<file path="config.mk">
export PLATFORM = ihp-sg13g2
export DESIGN_NAME = fetch_stage
export DESIGN_NICKNAME = d
export VERILOG_FILES = /design/src/rtl/mips_pkg.sv /design/src/rtl/rt_use_decode.sv /design/src/rtl/fetch_stage.sv
export SDC_FILE = /design/constraint.sdc
export NUM_CORES = 1
export LEC_CHECK = 0
export ABC_AREA = 1
export BUFFER_PORTS_ARGS = -buffer_cell sg13g2_buf_2
export CAP_MARGIN = 20
export CORE_ASPECT_RATIO = 0.7
export CORE_MARGIN = 20
export CORE_UTILIZATION = 50
export DETAILED_ROUTE_END_ITERATION = 7
export PLACE_DENSITY_LB_ADDON = 0.2
export RECOVER_POWER = 50
export SKIP_LAST_GASP = 1
export SLEW_MARGIN = 10
export SYNTH_ARGS = -nofsm -noshare
export SYNTH_HDL_FRONTEND = slang
export SYNTH_SLANG_ARGS = --single-unit
</file>
<file path="constraint.sdc">
create_clock -name CLK -period 3.74 [get_ports CLK]
set_input_delay 0.748 -clock CLK [delete_from_list [all_inputs] [get_ports CLK]]
set_output_delay 0.748 -clock CLK [all_outputs]
set_load 0.02 [all_outputs]
</file>
<file path="src/rtl/mips_pkg.sv">
// Shared MIPS core definitions: opcode/funct encodings, special instruction
// words and the fetch-stage state type.
package mips_pkg;

  localparam logic [5:0] R_TYPE = 6'h00;
  localparam logic [5:0] J      = 6'h02;
  localparam logic [5:0] JAL    = 6'h03;
  localparam logic [5:0] BEQ    = 6'h04;
  localparam logic [5:0] BNE    = 6'h05;
  localparam logic [5:0] ADDI   = 6'h08;
  localparam logic [5:0] ADDIU  = 6'h09;
  localparam logic [5:0] SLTI   = 6'h0A;
  localparam logic [5:0] SLTIU  = 6'h0B;
  localparam logic [5:0] ANDI   = 6'h0C;
  localparam logic [5:0] ORI    = 6'h0D;
  localparam logic [5:0] XORI   = 6'h0E;
  localparam logic [5:0] LUI    = 6'h0F;
  localparam logic [5:0] LB     = 6'h20;
  localparam logic [5:0] LH     = 6'h21;
  localparam logic [5:0] LWL    = 6'h22;
  localparam logic [5:0] LW     = 6'h23;
  localparam logic [5:0] LBU    = 6'h24;
  localparam logic [5:0] LHU    = 6'h25;
  localparam logic [5:0] SW     = 6'h2B;

  localparam logic [5:0] JR     = 6'h08;

  localparam logic [31:0] NOP_WORD  = 32'h0000_0000;
  localparam logic [31:0] HALT_WORD = 32'hFFFF_FFFF;

  typedef enum logic [1:0] {
    RUN,
    DRAIN,
    HALTED
  } fetch_state_t;

endpackage

</file>
<file path="src/rtl/rt_use_decode.sv">
// Flags instructions whose rt field is not a source operand (or bubbles),
// so hazard detection can ignore rt for them.
module rt_use_decode
  import mips_pkg::*;
(
  input  logic       valid,
  input  logic [5:0] op,
  input  logic [5:0] funct,
  output logic       invalid_rt
);

  always_comb begin
    invalid_rt = 1'b0;
    if (!valid) begin
      invalid_rt = 1'b1;
    end else begin
      case (op)
        J, JAL,
        ADDI, ADDIU, SLTI, SLTIU, ANDI, ORI, XORI, LUI,
        LB, LH, LWL, LW, LBU, LHU: invalid_rt = 1'b1;
        R_TYPE:                    invalid_rt = (funct == JR);
        default:                   invalid_rt = 1'b0;
      endcase
    end
  end

endmodule

</file>
<file path="src/rtl/fetch_stage.sv">
// Instruction fetch and IF/ID pipeline register with halt-drain control
// and a saturating PC-stall cycle counter.
module fetch_stage #(
  parameter logic [31:0] RESET_PC  = 32'h0000_0000,
  parameter logic [31:0] HALT_WORD = mips_pkg::HALT_WORD,
  parameter logic [31:0] NOP_WORD  = mips_pkg::NOP_WORD
) (
  input  logic        CLK,
  input  logic        RST_N,
  input  logic        PC_Stall,
  input  logic        IF_ID_Stall,
  input  logic        IF_ID_Flush,
  input  logic [31:0] Redirect_Target,
  output logic [31:0] IMem_Addr,
  input  logic [31:0] IMem_Data,
  output logic [31:0] IF_ID_Instr,
  output logic [31:0] IF_ID_PCPlus4,
  output logic        IF_ID_Valid,
  output logic [5:0]  IF_ID_OP,
  output logic [5:0]  IF_ID_Funct,
  output logic [4:0]  IF_ID_RS,
  output logic [4:0]  IF_ID_RT,
  output logic        IF_ID_invalidRt,
  output logic        Halted,
  output logic [31:0] Stall_Count
);
  import mips_pkg::*;

  fetch_state_t state;
  logic [31:0]  pc;
  logic [31:0]  pc_plus4;
  logic         ifid_load;

  assign pc_plus4  = pc + 32'd4;
  assign IMem_Addr = pc;
  assign ifid_load = (state == RUN) && !IF_ID_Stall && !IF_ID_Flush;

  always_ff @(posedge CLK or negedge RST_N) begin
    if (!RST_N) begin
      pc            <= RESET_PC;
      IF_ID_Instr   <= NOP_WORD;
      IF_ID_PCPlus4 <= '0;
      IF_ID_Valid   <= 1'b0;
      state         <= RUN;
      Halted        <= 1'b0;
      Stall_Count   <= '0;
    end else begin
      // A stall outranks a flush; a flush in DRAIN squashes a wrong-path halt.
      if (state == RUN) begin
        if (!PC_Stall) pc <= IF_ID_Flush ? Redirect_Target : pc_plus4;
      end else if (state == DRAIN && IF_ID_Flush && !IF_ID_Stall) begin
        pc <= Redirect_Target;
      end

      if (!IF_ID_Stall) begin
        if (ifid_load) begin
          IF_ID_Instr   <= IMem_Data;
          IF_ID_PCPlus4 <= pc_plus4;
          IF_ID_Valid   <= 1'b1;
        end else begin
          IF_ID_Instr   <= NOP_WORD;
          IF_ID_PCPlus4 <= '0;
          IF_ID_Valid   <= 1'b0;
        end
      end

      case (state)
        RUN: begin
          if (ifid_load && IMem_Data == HALT_WORD) state <= DRAIN;
        end
        DRAIN: begin
          if (!IF_ID_Stall) begin
            if (IF_ID_Flush) begin
              state <= RUN;
            end else begin
              state  <= HALTED;
              Halted <= 1'b1;
            end
          end
        end
        default: ;
      endcase

      if (state == RUN && PC_Stall && Stall_Count != '1)
        Stall_Count <= Stall_Count + 32'd1;
    end
  end

  assign IF_ID_OP    = IF_ID_Instr[31:26];
  assign IF_ID_RS    = IF_ID_Instr[25:21];
  assign IF_ID_RT    = IF_ID_Instr[20:16];
  assign IF_ID_Funct = IF_ID_Instr[5:0];

  rt_use_decode u_rt_use_decode (
    .valid      (IF_ID_Valid),
    .op         (IF_ID_OP),
    .funct      (IF_ID_Funct),
    .invalid_rt (IF_ID_invalidRt)
  );

endmodule

</file>
==> flow_metrics.py, run 1 <==
metrics = {
    "sta": {
        "max_freq_mhz": 329,
        "worst_slew_pin_slew_ns": 0.365,
        "fin_crit_sh_pct": 81.3,
        "period_minus_slack_ns": 3.04,
        "relSlewSlack_pct": 85.4,
        "fin_skew_ns": 0.00619,
        "setup_slack_ns": 0.701,
        "drv_slew": 0,
        "finalSetupTns_ns": 0,
        "drv_fanout": 1,
        "hold_viol": 0,
        "setup_viol": 0,
        "timing.hold.ws_ns": 0.277,
        "rsz0062_at_grt": "false",
    },
    "setup_path": {
        "crit_type": "reg2reg",
        "path_cells": "nand2_2 > nor3_2 > nand4_1 > nor3_2 > nand4_1 > nor3_2 > nand4_1 > nor3_2 > nand3_1 > nor3_2 > nand3_1 > nor3_2 > nand3_1 > buf_1 > buf_1 > buf_1 > nand2_1 > nand2_1 > nand2_1",
        "cp_slowest_stage_delay_ns": 0.24,
        "cp.required_ns": 3.98,
        "crit_slowest_cell": "nand4_1",
        "crit_path_end_kind": "register",
        "worstPathMaxFanout": 8,
        "start_kind": "register",
        "critPathMostFrequentCell": "nor3_2",
        "ff2ff_setup_slack_ns": 0.70,
        "crit_arrival_ns": 3.28,
    },
    "synthesis": {
        "synth-compound-area-share_pct": 10.2,
        "postSynthAreaPerCell_um2": 15.5,
        "synth_area_mm2": 0.0119,
        "yosys-top-cells-area": "dfrbpq_1 54%, nand2_1 10%, o21ai_1 6.6%",
        "syn_nets": 835,
        "ys_seq_area_share_pct": 54.4,
        "synth.top_cells.by_count": "171 x nand2_1, 132 x dfrbpq_1, 104 x inv_1, 87 x o21ai_1, 51 x nand3_1",
        "synth_xor_area_share_pct": 3.91,
        "synthCells": 766,
        "synth-simple-area-share_pct": 22.0,
        "synth_top_area_cell": "dfrbpq_1",
        "synth_top_flop_cell": "dfrbpq_1",
        "synth_comb_area_leader": "simple AND/OR/NAND/NOR gates",
        "synthMuxAreaShare_pct": 0.305,
        "ys.warnings.count": 1,
        "synthDistinctLibCells": 30,
        "synth-seq-cells": 132,
        "synth.most_common_cell": "nand2_1",
        "yosysTopAreaCellShare_pct": 54.4,
    },
    "route": {
        "dr.first_iter.drc_count": 202,
        "wl_per_cell_um": 25.7,
        "dr.pass1.iters": 4,
        "vias": 5778,
        "via_per_inst": 5.52,
        "drc": 0,
        "ant_nets": 0,
        "drt_wl_total_um": 26900,
    },
    "run_status": {
        "violations": "max-fanout violations",
        "status": "finished, violations left",
    },
    "grt": {
        "grt.overflow.total": 0,
        "grt_max_degree": 17,
        "antenna_found_initial": 0,
        "grt_pass1_wl_um": 42100,
        "grt_usage_pct": 9.52,
        "grt_pass1_vias": 6202,
    },
    "floorplan": {
        "start_util_pct": 51.9,
        "pin_count": 222,
        "core-area_mm2": 0.0229,
        "fp.dieArea_mm2": 0.0379,
        "die_w_um": 224,
        "rows": 33,
        "fp.dieH_um": 169,
        "tapcell.inserted": 0,
    },
    "finish": {
        "utilization_pct": 66.4,
        "final_area_mm2": 0.0152,
        "diodes": 0,
        "drive_gt1_share_pct": 22.2,
        "area_growth_syn_to_layout_pct": 28.1,
        "fin_nets": 1114,
        "fin_cells": 1047,
    },
    "power": {
        "leakage_nw": 579,
        "cellPowerDensity_mw_per_mm2": 336,
        "p_seq_share_pct": 48.0,
        "intPower_mw": 3.90,
        "vdd_drop_max_mv": 12.5,
        "p_sw_share_pct": 23.8,
        "total_power_mw": 5.12,
        "pwr-share-clk_pct": 34.8,
        "power.switching_mw": 1.22,
        "pwr-share-comb_pct": 17.3,
    },
    "clock_tree": {
        "cts_inserted_buffers": 49,
        "clock-sinks": 132,
        "clk_latency_ns": 0.36,
        "clock_path_buffers": 3,
        "postCtsHoldBufs": 0,
        "clkTransAtPathRegs_ns": 0.02,
        "cts_root_buffer": "buf_8",
        "htree_num_levels": 5,
        "ctsResizeCount": 0,
        "cts_tree": "done",
        "postCtsSetupBuffers": 0,
    },
    "hold_path": {
        "hold_class": "reg2reg",
    },
    "place": {
        "gp_congestion": 0.617,
        "dp_cells": 994,
        "detailed_place_hpwl_um": 21500,
        "io_buffers": 221,
        "place_ws_ns": 0.683,
        "dpl_cell_area_mm2": 0.0138,
    },
    "flow_run": {
        "cap_viol_max_count": 0,
    },
}
## power by group through the flow
stage	registers (mW)	logic, mW	clock network [mW]
4_1_cts	2.46	0.916	1.79
3_3_place_gp	2.46	0.904	0
2_1_floorplan	2.58	0.403	0
6_report	2.46	0.884	1.78
3_5_place_dp	2.47	0.910	0
5_1_grt	2.48	0.980	1.87
## logic make-up after synthesis
family / after synthesis
compound gates: 127
simple gates: 313
mux: 2
flops: 132
buf+inv: 160
xor+xnor: 32
## final timing paths
kind                                start         endpoint  cells after the start
max                        Stall_Count[0]  Stall_Count[15]                     19
min                                Halted           Halted                      1
max reg2reg                Stall_Count[0]  Stall_Count[15]                     19
min reg2reg                        Halted           Halted                      1
max in group asynchronous           RST_N  IF_ID_Instr[13]                      5
min in group asynchronous           RST_N    IMem_Addr[26]                      1
## flip-flops by register name (all words and copies together) (netlist names)
signal,cells
IF_ID_PCPlus4,32
IF_ID_Instr,32
IMem_Addr,32
Stall_Count,32
IF_ID_Valid,1
Halted,1
state,2
## cells in the final DEF, fill, tap and decap left out
| master | Yosys | layout |
|---|---|---|
| a21o_1 | 2 | 2 |
| a21oi_1 | 10 | 10 |
| a22oi_1 | 28 | 28 |
| and2_1 | 1 | 1 |
| buf_1 | 41 | 124 |
| buf_16 | 0 | 16 |
| buf_2 | 3 | 158 |
| buf_8 | 5 | 33 |
| dfrbpq_1 | 132 | 132 |
| inv_1 | 104 | 108 |
| inv_2 | 2 | 2 |
| mux2_1 | 2 | 2 |
| nand2_1 | 171 | 173 |
| nand2_2 | 11 | 9 |
| nand2b_1 | 4 | 4 |
| nand2b_2 | 1 | 1 |
| nand3_1 | 51 | 51 |
| nand3b_1 | 1 | 1 |
| nand4_1 | 12 | 12 |
| nor2_1 | 24 | 24 |
| nor2_2 | 1 | 1 |
| nor2b_1 | 9 | 9 |
| nor2b_2 | 4 | 4 |
| nor3_1 | 12 | 12 |
| nor3_2 | 7 | 7 |
| nor4_1 | 3 | 3 |
| nor4_2 | 1 | 1 |
| o21ai_1 | 87 | 87 |
| xnor2_1 | 17 | 17 |
| xor2_1 | 15 | 15 |
## area by class of cell
class | count | area [µm²]
clock buffer | 49 | 1500
clock inverter | 4 | 21.8
fill | 1175 | 7700
inverter | 106 | 581
multi-input combinational | 474 | 4330
sequential | 132 | 6470
timing repair buffer | 282 | 2330
## worst max-delay path, delay by kind of cell (launching register included)
kind          cells  cell delay, ns
flops             1            0.23
simple gates     16            2.22
buf+inv           3            0.47
## routing by layer
| metal | routed length (µm) | global-route usage [%] | vias to the layer above |
|---|---|---|---|
| Metal3 | 12600 | 16.1 | 55 |
| Metal4 | 208 | 0 | 4 |
| Metal5 | 33 | 0 | - |
| Metal2 | 14100 | 22.7 | 2596 |
| Metal1 | - | - | 3123 |
Note: power is estimated with default switching activity, not from simulation.
==> inputs of run 2 (changes only) <==
==> constraint.sdc (replaced) <==
create_clock -name CLK -period 2.9 [get_ports CLK]
set_input_delay 0.58 -clock CLK [delete_from_list [all_inputs] [get_ports CLK]]
set_output_delay 0.58 -clock CLK [all_outputs]
set_load 0.02 [all_outputs]
==> run 2 against run 1 <==
The flow still finishes with violations (max-fanout violations). Fmax increased by 15%. Sequential share of layout area decreased by 0.63 points. Final area increased by 1.6%. Sequential cell count unchanged. Power increased by 30%. Largest cell class unchanged. Highest routed layer is now Metal4.
==> flow_metrics.py, run 2 (same netlist as run 1, synthesis figures left out) <==
metrics = {
    "run_status": {
        "status": "finished, violations left",
        "violations": "max-fanout violations",
    },
    "setup_path": {
        "crit_arrival_ns": 2.89,
        "cp.required_ns": 3.14,
        "worstPathMaxFanout": 4,
        "crit_type": "reg2reg",
        "crit_path_end_kind": "register",
        "start_kind": "register",
        "setup.worst_path.start": "IMem_Addr[3]",
        "crit_slowest_cell": "dfrbpq_1",
        "r2r_start": "IMem_Addr[3]",
        "cp_slowest_stage_delay_ns": 0.22,
        "critPathMostFrequentCell": "nor2b_2",
    },
    "flow_run": {
        "cap_viol_max_count": 0,
    },
    "power": {
        "p_seq_share_pct": 47.9,
        "pwr-share-clk_pct": 34.5,
        "cellPowerDensity_mw_per_mm2": 429,
        "pwr-share-comb_pct": 17.6,
        "intPower_mw": 5.04,
        "vdd_drop_max_mv": 7.30,
        "p_sw_share_pct": 24.0,
        "leakage_nw": 566,
        "power.switching_mw": 1.59,
        "total_power_mw": 6.63,
    },
    "route": {
        "ant_nets": 0,
        "dr.first_iter.drc_count": 273,
        "dr.pass1.iters": 4,
        "wl_per_cell_um": 25.9,
        "drt_wl_total_um": 27800,
        "vias": 5998,
        "drc": 0,
        "via_per_inst": 5.58,
    },
    "sta": {
        "rsz0062_at_grt": "false",
        "timing.hold.ws_ns": 0.281,
        "worst_slew_pin_slew_ns": 0.260,
        "setup_viol": 0,
        "relSlewSlack_pct": 89.6,
        "fin_skew_ns": 0.00508,
        "hold_viol": 0,
        "finalSetupTns_ns": 0,
        "drv_slew": 0,
        "max_freq_mhz": 378,
        "drv_fanout": 1,
        "period_minus_slack_ns": 2.65,
        "fin_crit_sh_pct": 91.3,
    },
    "clock_tree": {
        "postCtsHoldBufs": 0,
        "cts_inserted_buffers": 49,
        "cts_root_buffer": "buf_8",
        "cts_tree": "done",
        "clock-sinks": 132,
        "clock_path_buffers": 3,
        "clk_latency_ns": 0.36,
        "htree_num_levels": 5,
        "clkTransAtPathRegs_ns": 0.03,
    },
    "place": {
        "gp_congestion": 0.616,
        "io_buffers": 221,
        "dpl_cell_area_mm2": 0.0139,
        "detailed_place_hpwl_um": 21900,
    },
    "finish": {
        "diodes": 0,
        "final_common_cell": "nand2_1",
        "final_cell_mix": "172 x nand2_1, 155 x buf_2, 150 x buf_1, 130 x dfrbpq_1, 109 x inv_1",
        "utilization_pct": 67.5,
        "nFillCells": 1160,
        "drive_gt1_share_pct": 22.3,
        "area_growth_syn_to_layout_pct": 30.1,
        "final_area_mm2": 0.0155,
        "fin_nets": 1141,
        "regArea_mm2": 0.00647,
        "multiInputGateArea_mm2": 0.00434,
    },
    "floorplan": {
        "die_w_um": 224,
        "start_util_pct": 51.9,
        "rows": 33,
        "tapcell.inserted": 0,
        "pin_count": 222,
        "fp.dieArea_mm2": 0.0379,
        "core-area_mm2": 0.0229,
        "fp.dieH_um": 169,
    },
    "grt": {
        "grt.overflow.total": 0,
        "grt_pass1_wl_um": 42300,
        "grt_max_degree": 17,
        "grt_pass1_vias": 6313,
        "antenna_found_initial": 0,
        "grt_usage_pct": 9.63,
    },
    "hold_path": {
        "hold_start": "Halted",
        "hold_class": "reg2reg",
    },
}
==> run 2: cell count changes in the layout (fill, tap and decap cells not counted), moves of 2 or more <==
cell,change
buf_4,+4
buf_1,+26
nor2b_1,-4
dfrbpq_1,-2
nor2b_2,+4
buf_2,-3
dfrbpq_2,+2
==> run 2: layer usage <==
layer	up-vias	routed length, µm	part of all wire (%)	GRT usage, %
Metal1	3185	-	-	-
Metal2	2681	14000	50	22.6
Metal3	132	13100	47	16.5
Metal4	0	695	2.5	0
Metal5	-	0	0	0
==> run 2: worst paths after layout <==
path                                          end  slack [ns]  cells past startpoint
worst max register to register      IMem_Addr[28]        0.25                     26
min in group asynchronous       IF_ID_PCPlus4[22]        0.61                      1
max in group asynchronous         Stall_Count[20]        1.50                      4
worst min-delay path                       Halted        0.28                      1
worst min register to register             Halted        0.28                      1
worst max-delay path                IMem_Addr[28]        0.25                     26
==> run 2: what timing repair did <==
action,in CTS,in global routing
hold endpoints to repair,0,0
setup endpoints to repair,8,48
pin swaps,1,9
setup buffers,4,17
gates resized for setup,0,7
==> run 2: cell type report <==
type                            count  share of cell area, %
Sequential cell                   132                   41.8
Inverter                          106                   3.74
Multi-Input combinational cell    474                   28.1
Timing Repair Buffer              309                   16.5
Clock buffer                       49                   9.72
Clock inverter                      4                  0.141
==> run 2: power groups by stage <==
stage               clock network [mW]  registers, mW  logic (mW)
finish                            2.29           3.17        1.17
global route                      2.40           3.21        1.28
CTS                               2.30           3.17        1.19
detailed placement                   0           3.19        1.18
global placement                     0           3.18        1.17
floorplan                            0           3.33       0.519
==> run 2: worst max-delay path, delay by kind of cell (launching register included) <==
family / cells / cell delay, ns
buffers and inverters: 2 / 0.18
DFF: 1 / 0.22
and+or+nand+nor: 24 / 2.13
==> run 2: through the flow <==
step / cells / worst slack, ns
after floorplan: 766 / 0.353
after global placement: 1000 / 0.101
after detailed placement: 1000 / -0.0603
after CTS: 1057 / 0.0250
after global routing: 1074 / 0.0180
final: 1074 / 0.253
==> inputs of run 3 (changes only) <==
--- a/config.mk
+++ b/config.mk
@@ -5,7 +5,6 @@
 export SDC_FILE = /design/constraint.sdc
 export NUM_CORES = 1
 export LEC_CHECK = 0
-export ABC_AREA = 1
 export BUFFER_PORTS_ARGS = -buffer_cell sg13g2_buf_2
 export CAP_MARGIN = 20
 export CORE_ASPECT_RATIO = 0.7
==> run 3 against run 2 <==
Fmax grew 44%. Synthesized cell count fell by 0.13%. Area after synthesis up 3.8%. Largest power group unchanged. Highest routed layer unchanged. The run still ends with max-fanout violations unresolved. Non-clock buffer count fell by 12. Largest cell class unchanged. Sequential power fell by 4%. Worst setup slack improved by 0.81 ns.
==> flow_metrics.py, run 3 <==
metrics = {
    "setup_path": {
        "worstPathMaxFanout": 8,
        "cp_slowest_stage_delay_ns": 0.42,
        "crit_family": "simple AND/OR/NAND/NOR gates",
        "crit_path_end_kind": "register",
        "path_cells": "nand4_1 > nor3_1 > buf_1 > nand4_1 > or4_1 > nand3_1",
        "crit_slowest_cell": "nor3_1",
        "crit_buf_inv": 1,
        "cp.required_ns": 3.14,
        "critPathMostFrequentCell": "nand4_1",
        "crit_type": "reg2reg",
        "crit_arrival_ns": 2.08,
        "start_kind": "register",
    },
    "synthesis": {
        "synth_area_mm2": 0.0123,
        "syn_nets": 834,
        "synth_top_area_cell": "dfrbpq_1",
        "yosys-top-cells-area": "dfrbpq_1 52%, o21ai_1 7.6%, nand2_1 7.2%",
        "synth-seq-cells": 132,
        "synth.top_cells.by_count": "132 x dfrbpq_1, 123 x nand2_1, 104 x o21ai_1, 70 x buf_1",
        "yosysTopAreaCellShare_pct": 52.4,
        "synth.most_common_cell": "dfrbpq_1",
        "synthCells": 765,
        "postSynthAreaPerCell_um2": 16.1,
        "ys_seq_area_share_pct": 52.4,
        "synth_top_flop_cell": "dfrbpq_1",
        "synthDistinctLibCells": 29,
        "ys.warnings.count": 1,
    },
    "clock_tree": {
        "htree_num_levels": 5,
        "clk_latency_ns": 0.36,
        "ctsResizeCount": 0,
        "cts_tree": "done",
        "cts_inserted_buffers": 49,
        "clock_path_buffers": 3,
        "postCtsSetupBuffers": 0,
        "postCtsHoldBufs": 0,
        "cts_root_buffer": "buf_8",
        "clock-sinks": 132,
        "clkTransAtPathRegs_ns": 0.03,
    },
    "finish": {
        "final_cell_mix": "149 x buf_1, 148 x buf_2, 132 x dfrbpq_1, 123 x nand2_1, 104 x o21ai_1",
        "diodes": 0,
        "drive_gt1_share_pct": 19.3,
        "area_growth_syn_to_layout_pct": 27.0,
        "final_common_cell": "buf_1",
        "nFillCells": 1258,
        "fin_nets": 1105,
    },
    "place": {
        "place_ws_ns": 0.871,
        "detailed_place_hpwl_um": 23900,
        "io_buffers": 221,
        "gp_congestion": 0.551,
    },
    "floorplan": {
        "start_util_pct": 51.3,
        "fp.dieArea_mm2": 0.0391,
        "pin_count": 222,
        "die_w_um": 228,
        "fp.dieH_um": 171,
        "core-area_mm2": 0.0241,
        "tapcell.inserted": 0,
        "rows": 34,
    },
    "sta": {
        "setup_slack_ns": 1.06,
        "drv_fanout": 1,
        "max_freq_mhz": 544,
        "fin_skew_ns": 0.00613,
        "relSlewSlack_pct": 81.7,
        "worst_slew_pin_slew_ns": 0.458,
        "hold_viol": 0,
        "finalSetupTns_ns": 0,
        "drv_slew": 0,
        "rsz0062_at_grt": "false",
        "period_minus_slack_ns": 1.84,
        "fin_crit_sh_pct": 63.4,
        "setup_viol": 0,
    },
    "grt": {
        "antenna_found_initial": 0,
        "grt_usage_pct": 10.1,
        "grt.overflow.total": 0,
        "grt_pass1_wl_um": 45700,
        "grt_pass1_vias": 6562,
        "grt_max_degree": 17,
    },
    "route": {
        "drc": 0,
        "metal2_length_um": 15400,
        "via_per_inst": 6.03,
        "dr.first_iter.drc_count": 384,
        "dr.pass1.iters": 4,
        "ant_nets": 0,
        "routed-wl-metal4_um": 519,
        "drt_wl_total_um": 30200,
        "metal3WireLength_um": 14300,
        "vias": 6263,
        "wl_per_cell_um": 29.1,
    },
    "run_status": {
        "status": "finished, violations left",
        "violations": "max-fanout violations",
    },
    "power": {
        "vdd_drop_max_mv": 6.49,
        "cellPowerDensity_mw_per_mm2": 399,
        "leakage_nw": 617,
    },
    "hold_path": {
        "hold_class": "reg2reg",
    },
    "flow_run": {
        "cap_viol_max_count": 0,
    },
}
==> run 3: changes by cell type after synthesis, sizes merged, moves of 16 or more <==
cell	delta
inv	-72
nand2	-59
buf	+23
nand3	-22
nand4	+22
o21ai	+17
a21o	+16
a21oi	+16
==> run 3: tightest hold or removal path, cell delays in order, from the launching register on <==
cell	delay, ns
dfrbpq_1	0.17
nand2_1	0.04
o21ai_1	0.04
==> run 3: per-stage QoR <==
| stage | instance area [µm²] | total power [mW] | instances | hold WS, ns | util (%) |
|---|---|---|---|---|---|
| floorplan | 12300 | 3.57 | 765 | 0.328 | - |
| global placement | 14300 | 3.98 | 985 | 0.274 | 59.4 |
| detailed placement | 14300 | 3.99 | 985 | 0.279 | 59.4 |
| CTS | 15800 | 6.31 | 1038 | 0.286 | 65.7 |
| global route | 15700 | 6.48 | 1038 | 0.287 | 65.2 |
| finish | 15700 | 6.26 | 1038 | 0.283 | 65.2 |
==> run 3: cell families after synthesis <==
logic type                count (synthesis)  share of synthesized area [%]
AOI/OAI and AO/OA                       169                           13.2
buffers and inverters                   111                           6.50
muxes                                     8                           1.18
and+or+nand+nor                         302                           21.6
xor gates and xnor gates                 43                           5.06
DFF                                     132                           52.4
==> run 3: cell type report <==
class	count	area, µm²	area share, %
flip-flops and latches	132	6470	41.2
multi-input cells	522	5080	32.4
repair buffers	297	2420	15.5
clock buffers	49	1500	9.59
inverters	34	185	1.18
clock inverters	4	21.8	0.139
==> run 3: path summary, 6_finish.rpt <==
kind | start | end | slack [ns] | cells past startpoint
setup / recovery | IMem_Addr[11] | IF_ID_PCPlus4[26] | 1.06 | 6
hold / removal | IF_ID_PCPlus4[22] | IF_ID_PCPlus4[22] | 0.28 | 2
setup reg to reg | IMem_Addr[11] | IF_ID_PCPlus4[26] | 1.06 | 6
hold reg to reg | IF_ID_PCPlus4[22] | IF_ID_PCPlus4[22] | 0.28 | 2
max in group asynchronous | RST_N | IF_ID_PCPlus4[10] | 1.57 | 4
min in group asynchronous | RST_N | IF_ID_Instr[16] | 0.65 | 2
==> run 3: routing by layer <==
metal   up-vias  part of all wire, %  track usage, %
Metal1     3255                    -               -
Metal2     2904                   51            23.9
Metal3      104                   47            17.3
Metal4        0                  1.7               0
Metal5        -                    0               0
==> run 3: where the power goes <==
group / switching, mW / total, mW / internal [mW]
logic: 0.561 / 0.908 / 0.347
clock network: 0.678 / 2.31 / 1.64
registers: 0.205 / 3.03 / 2.83
total: 1.44 / 6.26 / 4.81
